## config.mk

```make
export PLATFORM = ihp-sg13g2
export DESIGN_NAME = seq_slice_adder
export DESIGN_NICKNAME = d
export VERILOG_FILES = /design/src/rtl/seq_slice_adder.sv
export SDC_FILE = /design/constraint.sdc
export NUM_CORES = 1
export LEC_CHECK = 0
export BUFFER_PORTS_ARGS = -buffer_cell sg13g2_buf_2
export CORE_ASPECT_RATIO = 1.5
export CORE_UTILIZATION = 30
export CTS_CLUSTER_SIZE = 4
export DETAILED_ROUTE_END_ITERATION = 7
export GPL_ROUTABILITY_DRIVEN = 0
export PLACE_DENSITY = 0.57
export SETUP_SLACK_MARGIN = 0.1
export SYNTH_ARGS = -nofsm -noshare
export SYNTH_HDL_FRONTEND = slang
export SYNTH_SLANG_ARGS = --single-unit
```

## constraint.sdc

```tcl
create_clock -name clk -period 2.7 [get_ports clk]
set_input_delay 0.27 -clock clk [delete_from_list [all_inputs] [get_ports clk]]
set_output_delay 0.27 -clock clk [all_outputs]
set_load 0.01 [all_outputs]
```

## src/rtl/seq_slice_adder.sv

```systemverilog
// Multi-cycle adder/subtractor: adds CHUNK bits per clock and ripples the carry
// between slices through a carry register, so no full-width carry chain exists.
`timescale 1ns/1ps

module seq_slice_adder #(
  parameter int WIDTH = 32,
  parameter int CHUNK = 8
) (
  input  logic             clk,
  input  logic             rst_n,
  input  logic             in_valid,
  output logic             in_ready,
  input  logic [WIDTH-1:0] a,
  input  logic [WIDTH-1:0] b,
  input  logic             cin,
  input  logic             sub,
  output logic             out_valid,
  input  logic             out_ready,
  output logic [WIDTH-1:0] sum,
  output logic             cout,
  output logic             overflow,
  output logic             busy
);

  localparam int NSLICE = WIDTH / CHUNK;
  localparam int CW     = (NSLICE > 1) ? $clog2(NSLICE) : 1;
  localparam int SW     = CHUNK + 1;
  localparam logic [CW-1:0] LAST = CW'(NSLICE - 1);

  generate
    if ((CHUNK < 1) || (CHUNK > WIDTH) || ((WIDTH % CHUNK) != 0)) begin : g_bad_params
      $error("seq_slice_adder: WIDTH must be a non-zero multiple of CHUNK");
    end
  endgenerate

  typedef enum logic [1:0] {
    IDLE,
    RUN,
    DONE
  } state_t;

  state_t           state_q;
  state_t           state_d;

  logic [WIDTH-1:0] a_q;
  logic [WIDTH-1:0] b_q;
  logic [WIDTH-1:0] sum_q;
  logic             carry_q;
  logic             cout_q;
  logic             ovf_q;
  logic [CW-1:0]    cnt_q;

  logic [31:0]      base;
  logic [CHUNK-1:0] a_sl;
  logic [CHUNK-1:0] b_sl;
  logic [CHUNK-1:0] s;
  logic             c;
  logic             accept;
  logic             release_out;
  logic             last;

  assign accept      = in_valid && in_ready;
  assign release_out = out_valid && out_ready;
  assign last        = (cnt_q == LAST);

  // Slice adder for the slice currently addressed by the counter.
  always_comb begin
    base  = 32'(cnt_q) * 32'(CHUNK);
    a_sl  = a_q[base +: CHUNK];
    b_sl  = b_q[base +: CHUNK];
    {c, s} = {1'b0, a_sl} + {1'b0, b_sl} + SW'(carry_q);
  end

  always_ff @(posedge clk or negedge rst_n) begin
    if (!rst_n) begin
      state_q <= IDLE;
    end else begin
      state_q <= state_d;
    end
  end

  always_comb begin
    state_d = state_q;
    case (state_q)
      IDLE:    if (accept)      state_d = RUN;
      RUN:     if (last)        state_d = DONE;
      DONE:    if (release_out) state_d = IDLE;
      default:                  state_d = IDLE;
    endcase
  end

  always_comb begin
    in_ready  = (state_q == IDLE);
    out_valid = (state_q == DONE);
    busy      = (state_q == RUN) || (state_q == DONE);
  end

  // Subtraction is a + ~b + ~cin, so the operand inversion and borrow-to-carry
  // conversion happen once at accept time and RUN is a plain adder.
  always_ff @(posedge clk or negedge rst_n) begin
    if (!rst_n) begin
      a_q     <= '0;
      b_q     <= '0;
      sum_q   <= '0;
      carry_q <= 1'b0;
      cout_q  <= 1'b0;
      ovf_q   <= 1'b0;
      cnt_q   <= '0;
    end else begin
      case (state_q)
        IDLE: begin
          if (accept) begin
            a_q     <= a;
            b_q     <= sub ? ~b : b;
            carry_q <= cin ^ sub;
            cnt_q   <= '0;
          end
        end
        RUN: begin
          sum_q[base +: CHUNK] <= s;
          carry_q              <= c;
          if (last) begin
            cout_q <= c;
            ovf_q  <= (a_q[WIDTH-1] == b_q[WIDTH-1]) && (s[CHUNK-1] != a_q[WIDTH-1]);
            cnt_q  <= '0;
          end else begin
            cnt_q  <= cnt_q + 1'b1;
          end
        end
        default: ;
      endcase
    end
  end

  assign sum      = sum_q;
  assign cout     = cout_q;
  assign overflow = ovf_q;

endmodule

```

==> results.json, run 1 <==
{
  "fmax_mhz": 494,
  "grt_pass1_vias": 3640,
  "hold_viol": 0,
  "setup_slack_ns": 0.677,
  "p_int_mw": 5.35,
  "ios": 107,
  "drt-initial-drc-count": 121,
  "die_area_um2": 43400,
  "die_height_um": 247,
  "slew_headroom_pct": 77.7,
  "cts.repair.resized": 0,
  "crit_path_start_kind": "register",
  "reg2reg_depth": 9,
  "rrSetupSlack_ns": 0.68,
  "diodes": 0,
  "power.density_nw_per_um2": 682,
  "synth-simple-area-share_pct": 6.16,
  "syn2layout_area_growth_pct": 19.9,
  "min_period_ns": 2.02,
  "netlist_instances": 388,
  "power_mw": 7.32,
  "vias_per_cell": 6.04,
  "p_seq_share_pct": 47.3,
  "drcViolationCount": 0,
  "ctsHoldBuffers": 0,
  "tightestPinTransition_ns": 0.559,
  "synthesis.area_um2": 8960,
  "maxCapViolCount": 0,
  "wire_per_inst_um": 31.8,
  "synth-xor-area-share_pct": 7.94,
  "die_width_um": 176,
  "synthMuxAreaShare_pct": 19.8,
  "p_comb_share_pct": 34.2,
  "r2r-start": "cnt_q[0]",
  "antenna_found_initial": 0,
  "finalWirelength_mm": 17.2,
  "dp_hpwl_mm": 14.1,
  "min-delay-path-class": "in2reg",
  "pwr-share-clk_pct": 18.4,
  "clk_latency_ns": 0.30,
  "cpMaxStageDelayCell": "dfrbpq_1",
  "ys_types": 25,
  "violations": "max-fanout violations",
  "grtUsageTotal_pct": 5.45,
  "drv_fanout": 1,
  "layout-drive-gt1-share_pct": 23.3,
  "ir_drop_mv": 7.40,
  "min_period_over_period_pct": 74.9,
  "numPortBuffers": 106,
  "p_leak_nw": 1230,
  "setup_violations": 0,
  "startpoint": "cnt_q[0]",
  "clk_pin_slew_worst_paths_ns": 0.03,
  "rsz0062_at_grt": "false",
  "cts-root-buf": "buf_8",
  "cp_cell_sequence": "buf_1 -> mux4_1 -> nor2_1 -> or3_1 -> a221oi_1 -> o21ai_1 -> a21oi_2 -> xnor2_1 -> mux2_1",
  "final_cell_mix": "buf_2 (107), dfrbpq_1 (103), mux2_1 (64)",
  "arrival_ns": 2.21,
  "outcome": "complete, but fails checks",
  "vias": 3270,
  "h-tree-depth": 4,
  "nNetsFinal": 604,
  "max_stage_delay_ns": 0.37,
  "initial_utilization_pct": 30.6,
  "switching_share_pct": 26.9,
  "ys_seq_area_share_pct": 56.3,
  "end_kind": "register",
  "numCtsBuffers": 17,
  "grt_pass1_wl_mm": 26.1,
  "synth_nets": 458,
  "clock_sinks": 103,
  "crit_path_max_fanout": 8,
  "synth.avg_cell_area_um2": 23.1,
  "synth_compound_area_share_pct": 5.85,
  "antenna_left": 0,
  "r2r-end": "sum[23]",
  "coreArea_um2": 29200,
  "taps": 0,
  "path_class": "reg2reg",
  "final_util_pct": 36.7,
  "fp-row-count": 55,
  "grt_max_degree": 17,
  "clk_path_buf_depth": 2,
  "crit_end": "sum[23]",
  "power.switching_mw": 1.97,
  "layout_commonest_cell": "buf_2",
  "grt_overflow": 0,
  "crit_required_ns": 2.88,
  "synth_comb_area_leader": "multiplexers",
  "yosysWarnings": 1,
  "hp-start": "out_ready",
  "synth-seq-cells": 103,
  "place_ws_ns": 0.640,
  "report.final.slew_viol_count": 0,
  "cts_tree": "built",
  "setup_tns_ns": 0,
  "finalClockSkew_ns": 0.00588,
  "post-cts-setup-buffers": 0,
  "dr.pass1.iters": 4
}
## registers in the layout, summed over array words and instances, names as in the netlist
name and flops:
cnt_q 2, carry_q 1, cout 1, state_q 2
overflow 1, a_q 32, b_q 32, sum 32
## how the worst min path moves through the flow
| stage | to | slack, ns | cells after the start |
|---|---|---|---|
| 2_1_floorplan | b_q[11] | 0.26 | 2 |
| 3_3_place_gp | b_q[7] | 0.28 | 2 |
| 3_5_place_dp | b_q[16] | 0.28 | 2 |
| 4_1_cts | state_q[1] | 0.09 | 2 |
| 5_1_grt | state_q[1] | 0.10 | 2 |
| 6_report | state_q[1] | 0.12 | 2 |
## per-stage QoR
stage          cell area (µm²)  hold slack [ns]  instances
4_1_cts                  10700           0.0931        541
3_3_place_gp              9940            0.277        515
3_5_place_dp              9940            0.278        515
5_1_grt                  10700            0.105        541
6_report                 10700            0.118        541
2_1_floorplan             8960            0.262        388
## power by group through the flow
stage | sequential, mW | combinational, mW | clock, mW
floorplan | 3.39 | 1.93 | 0
global placement | 3.50 | 2.46 | 0
detailed placement | 3.49 | 2.54 | 0
CTS | 3.48 | 2.55 | 1.37
global route | 3.53 | 2.78 | 1.43
finish | 3.46 | 2.51 | 1.35
## cells by family after synthesis
| logic type | after synthesis |
|---|---|
| AOI/OAI and AO/OA | 54 |
| xor gates and xnor gates | 49 |
| buffers and inverters | 32 |
| DFF | 103 |
| muxes | 80 |
| and+or+nand+nor | 70 |
## layout make-up
cell class	instances	area, µm²
clock buffers	17	749
clock inverters	9	49.0
fillers	1805	18500
inverters	6	32.7
multi-input cells	253	3560
flip-flops and latches	103	5050
repair buffers	153	1300
## critical path: cells and delay by family (launching register included)
kind,cells,cell delay [ns]
multiplexers,2,0.32
AO/OA/AOI/OAI,3,0.57
AND/OR/NAND/NOR,2,0.24
XOR/XNOR,1,0.18
flip-flops,1,0.37
buffers and inverters,1,0.22
## layer usage
layer	track usage [%]	up-vias	wire length (µm)
Metal4	0	0	105
Metal5	0	-	0
Metal1	-	1745	-
Metal3	8.64	30	7610
Metal2	13.6	1495	9490
## synth_stat cells, drive strengths merged
cell type	n	area, µm²
and4	1	14.5
a221oi	2	29.0
nand2b	4	36.3
nand3	3	27.2
nand2	41	298
o21ai	40	363
or2	3	27.2
xor2	3	43.5
mux2	64	1160
inv	6	32.7
dfrbpq	103	5050
buf	26	319
and2	4	36.3
a21o	1	12.7
xnor2	46	668
nor2	10	72.6
a22oi	5	54.2
nor3	2	18.1
mux4	16	610
a21oi	6	65.3
nor2b	1	9.07
or3	1	12.7
(Power assumes the default switching activity.)
==> run 2, diff against run 1 <==
PLACE_DENSITY = 0.59   (was 0.57)
clock period = 1.7 ns   (was 2.7 ns; I/O delays follow)
==> results.json, run 2 (synthesis results as in run 1) <==
{
  "syn2layout_area_growth_pct": 24.8,
  "fp-row-count": 55,
  "crit_required_ns": 1.87,
  "holdPathEnd": "state_q[1]",
  "diodes": 0,
  "hp-start": "out_ready",
  "power.density_nw_per_um2": 1100,
  "ios": 107,
  "grt_overflow": 0,
  "min_period_over_period_pct": 95.5,
  "min-delay-path-class": "in2reg",
  "layout-drive-gt1-share_pct": 26.3,
  "die_area_um2": 43400,
  "cts_tree": "built",
  "numCtsBuffers": 17,
  "end_kind": "register",
  "grtUsageTotal_pct": 5.50,
  "setup_slack_ns": 0.0773,
  "violations": "max-fanout violations",
  "rsz0062_at_grt": "true",
  "tightestPinTransition_ns": 0.371,
  "maxCapViolCount": 0,
  "p_seq_share_pct": 44.5,
  "grt_pass1_vias": 3777,
  "hold_viol": 0,
  "crit_path_start_kind": "register",
  "grt_max_degree": 17,
  "coreArea_um2": 29200,
  "drv_fanout": 1,
  "dr.pass1.iters": 4,
  "die_width_um": 176,
  "antenna_found_initial": 0,
  "finalClockSkew_ns": 0.00817,
  "holdPathStages": 2,
  "antenna_left": 0,
  "arrival_ns": 1.79,
  "die_height_um": 247,
  "slew_headroom_pct": 85.2,
  "multi_input_area_um2": 3570,
  "p_comb_share_pct": 38.2,
  "nNetsFinal": 644,
  "r2r-end": "carry_q",
  "min_period_ns": 1.62,
  "seqCellArea_um2": 5050,
  "pwr-share-clk_pct": 17.3,
  "dp_hpwl_mm": 14.3,
  "switching_share_pct": 26.9,
  "cts-root-buf": "buf_8",
  "vias_per_cell": 5.82,
  "numPortBuffers": 106,
  "outcome": "complete, but fails checks",
  "clock_sinks": 103,
  "ir_drop_mv": 11.6,
  "taps": 0,
  "h-tree-depth": 4,
  "path_class": "reg2reg",
  "report.final.slew_viol_count": 0,
  "r2r-start": "cnt_q[0]",
  "fmax_mhz": 616,
  "power.switching_mw": 3.30,
  "final_cell_mix": "buf_2 (120), dfrbpq_1 (101), buf_1 (65)",
  "clk_pin_slew_worst_paths_ns": 0.03,
  "fillers": 1821,
  "vias": 3384,
  "power_mw": 12.3,
  "clk_latency_ns": 0.30,
  "reg2reg_depth": 11,
  "clk_path_buf_depth": 2,
  "initial_utilization_pct": 30.6,
  "finalWirelength_mm": 17.5,
  "grt_pass1_wl_mm": 26.3,
  "place_ws_ns": -0.0130,
  "setup_violations": 0,
  "ctsHoldBuffers": 0,
  "drcViolationCount": 0,
  "drt-initial-drc-count": 93,
  "rrSetupSlack_ns": 0.08,
  "wire_per_inst_um": 30.2,
  "p_leak_nw": 1200,
  "p_int_mw": 8.96,
  "crit_path_max_fanout": 6,
  "layout_commonest_cell": "buf_2"
}
-- run 2: cell count changes in the layout (fill, tap and decap cells not counted), moves of 3 or more --
cell and delta:
buf_1 +19, buf_2 +13, buf_8 +5, buf_4 +3
-- run 2: stage by stage --
stage	hold slack, ns	area, µm²	setup TNS, ns	util (%)	instances
final	0.0355	11200	0	38.2	581
after global routing	0.0225	11200	-0.0874	38.2	581
after CTS	0.00901	11100	0	38.0	576
after detailed placement	0.277	10200	-0.0375	34.9	540
after global placement	0.274	10200	0	34.9	540
after floorplan	0.252	8960	0	-	388
-- run 2: cell type report --
type,instances,area share [%]
clock buffers,17,6.70
clock inverters,9,0.438
inverters,6,0.292
multi-input cells,253,32.0
flip-flops and latches,103,45.2
repair buffers,193,15.4
-- run 2: critical path, cell delays in order, from the launching register on --
cell	delay, ns
dfrbpq_2	0.21
buf_8	0.10
mux4_1	0.24
a22oi_1	0.11
and2_1	0.11
a221oi_1	0.07
buf_2	0.10
o21ai_1	0.12
a21oi_2	0.10
buf_2	0.11
o21ai_1	0.14
a22oi_1	0.08
-- run 2: worst max-delay path by stage --
stage / startpoint / endpoint / slack [ns] / depth (start not counted)
after floorplan: cnt_q[0] / sum[23] / 0.11 / 10
after global placement: cnt_q[1] / sum[22] / 0.02 / 10
after detailed placement: cnt_q[1] / sum[6] / -0.01 / 10
after CTS: cnt_q[1] / sum[6] / 0.07 / 10
after global routing: cnt_q[0] / carry_q / -0.02 / 11
final: cnt_q[0] / carry_q / 0.08 / 11
-- run 2: power groups by stage --
stage | registers [mW] | logic [mW] | clock network [mW]
2_1_floorplan | 5.39 | 3.06 | 0
3_3_place_gp | 5.49 | 4.21 | 0
3_5_place_dp | 5.50 | 4.34 | 0
4_1_cts | 5.47 | 4.57 | 2.17
5_1_grt | 5.55 | 5.17 | 2.26
6_report | 5.45 | 4.69 | 2.12
-- run 2: timing repair --
action                                 CTS  global route
endpoints found under the hold margin    0             0
resized for setup                        7             5
setup buffers                           10             5
pin swaps                                8             6
setup endpoints to repair               19            23
-- run 2: routing by layer --
metal   up-vias  global-route usage [%]  wire, µm
Metal5        -                       0         0
Metal4        0                       0       150
Metal3       33                    8.68      7840
Metal2     1521                    13.8      9560
Metal1     1830                       -         -
==> run 3, diff against run 2 <==
CORE_ASPECT_RATIO = default   (was 1.5)
PLACE_DENSITY = default   (was 0.59)
PLACE_DENSITY_LB_ADDON = 0.05   (was default)
RECOVER_POWER = 25   (was default)
==> results.json, run 3 (synthesis results as in run 1) <==
{
  "outcome": "complete, but fails checks",
  "violations": "max-fanout violations",
  "path_class": "reg2reg",
  "grt.busiest_layer": "Metal2",
  "drcViolationCount": 0,
  "taps": 0,
  "power.density_nw_per_um2": 1090,
  "cp_cell_sequence": "buf_8 -> mux4_1 -> a21oi_2 -> or3_1 -> a221oi_1 -> o21ai_1 -> a21oi_2 -> buf_2 -> buf_1 -> buf_1 -> nand2_1 -> nand3_1",
  "finalClockSkew_ns": 0.00455,
  "nNetsFinal": 636,
  "coreArea_um2": 29300,
  "fillers": 1832,
  "drv_fanout": 1,
  "crit_required_ns": 1.89,
  "clk_latency_ns": 0.30,
  "clock_sinks": 103,
  "die_area_um2": 43200,
  "fp-row-count": 45,
  "initial_utilization_pct": 30.6,
  "wire_per_inst_um": 32.8,
  "drt-initial-drc-count": 62,
  "end_kind": "register",
  "tightestPinTransition_ns": 0.300,
  "report.final.slew_viol_count": 0,
  "die_width_um": 208,
  "final_cell_mix": "buf_2 (116), dfrbpq_1 (101), mux2_1 (64)",
  "grtUsageTotal_pct": 6.02,
  "vias_per_cell": 5.80,
  "arrival_ns": 1.81,
  "grt_overflow": 0,
  "grt_max_degree": 17,
  "crit_path_start_kind": "register",
  "hold_viol": 0,
  "seqCellArea_um2": 5050,
  "numPortBuffers": 106,
  "ios": 107,
  "dp_hpwl_mm": 15.1,
  "numCtsBuffers": 17,
  "cts_tree": "built",
  "clk_path_buf_depth": 2,
  "min-delay-path-class": "in2reg",
  "design_area_um2": 11100,
  "p_leak_nw": 1210,
  "grt_pass1_vias": 3877,
  "vias": 3323,
  "metal3_usage_pct": 10.5,
  "min_period_ns": 1.63,
  "multi_input_area_um2": 3560,
  "power_mw": 12.1,
  "cts-root-buf": "buf_8",
  "max_stage_delay_ns": 0.24,
  "antenna_found_initial": 0,
  "syn2layout_area_growth_pct": 24.4,
  "h-tree-depth": 4,
  "setup_violations": 0,
  "cpMaxStageDelayCell": "mux4_1",
  "layout_commonest_cell": "buf_2",
  "rsz0062_at_grt": "true",
  "finalWirelength_mm": 18.8,
  "min_period_over_period_pct": 95.7,
  "final_util_pct": 38.0,
  "ir_drop_mv": 36.4,
  "grt_use_metal2_pct": 13.8,
  "dr.pass1.iters": 4,
  "grt_pass1_wl_mm": 28.2,
  "ctsHoldBuffers": 0,
  "clk_pin_slew_worst_paths_ns": 0.03,
  "post_dp_cell_area_um2": 10200,
  "antenna_left": 0,
  "grtUsagemetal4_pct": 0,
  "fmax_mhz": 615,
  "layout-drive-gt1-share_pct": 25.7,
  "maxCapViolCount": 0,
  "crit_path_max_fanout": 6,
  "slew_headroom_pct": 88.0,
  "diodes": 0,
  "die_height_um": 208
}
run 3: cell count changes in the layout (fill, tap and decap cells not counted):
| cell | delta |
|---|---|
| buf_1 | -5 |
| buf_2 | -4 |
| nor2_1 | +2 |
| nor2_2 | -2 |
| buf_16 | +1 |
| nand2_1 | +1 |
| nand2_2 | -1 |
run 3: where the power goes:
| group | switching, mW | internal (mW) |
|---|---|---|
| registers | 0.462 | 5.01 |
| logic | 2.10 | 2.40 |
| clock network | 0.724 | 1.43 |
run 3: what timing repair did:
action,CTS,global route
pin swaps,10,12
setup endpoints to repair,19,23
resized for setup,5,3
setup buffers,11,4
run 3: layout make-up:
type                    count  area share (%)
clock buffers              17            6.73
clock inverters             9           0.440
inverters                   6           0.293
multi-input cells         253            32.0
flip-flops and latches    103            45.3
repair buffers            185            15.2
run 3: path summary, 6_finish.rpt:
path | start | endpoint | slack [ns] | depth (start not counted)
min in group asynchronous | rst_n | a_q[30] | 0.20 | 1
hold reg to reg | b_q[2] | b_q[2] | 0.29 | 2
hold / removal | out_ready | state_q[1] | 0.03 | 2
setup / recovery | cnt_q[0] | overflow | 0.07 | 12
max in group asynchronous | rst_n | b_q[3] | 0.95 | 3
setup reg to reg | cnt_q[0] | overflow | 0.07 | 12
run 3: metrics by stage:
| step | setup TNS [ns] | hold WS, ns | cells | setup slack (ns) |
|---|---|---|---|---|
| finish | 0 | 0.0268 | 573 | 0.0734 |
| global route | -0.491 | 0.00864 | 573 | -0.0933 |
| CTS | 0 | 0.0118 | 569 | 0.0518 |
| detailed placement | -0.0148 | 0.278 | 532 | -0.0148 |
| global placement | 0 | 0.275 | 532 | 0.0533 |
| floorplan | 0 | 0.252 | 388 | 0.112 |
run 3: critical path: cells and delay by family (launching register included):
| family | cells | cell delay, ns |
|---|---|---|
| AOI/OAI and AO/OA | 4 | 0.51 |
| buffers and inverters | 4 | 0.33 |
| muxes | 1 | 0.24 |
| and+or+nand+nor | 3 | 0.23 |
| DFF | 1 | 0.20 |
run 3: routing by layer:
layer,wire length (µm),up-vias
Metal1,-,1809
Metal2,9750,1502
Metal3,9010,12
Metal4,24,0
Metal5,0,-
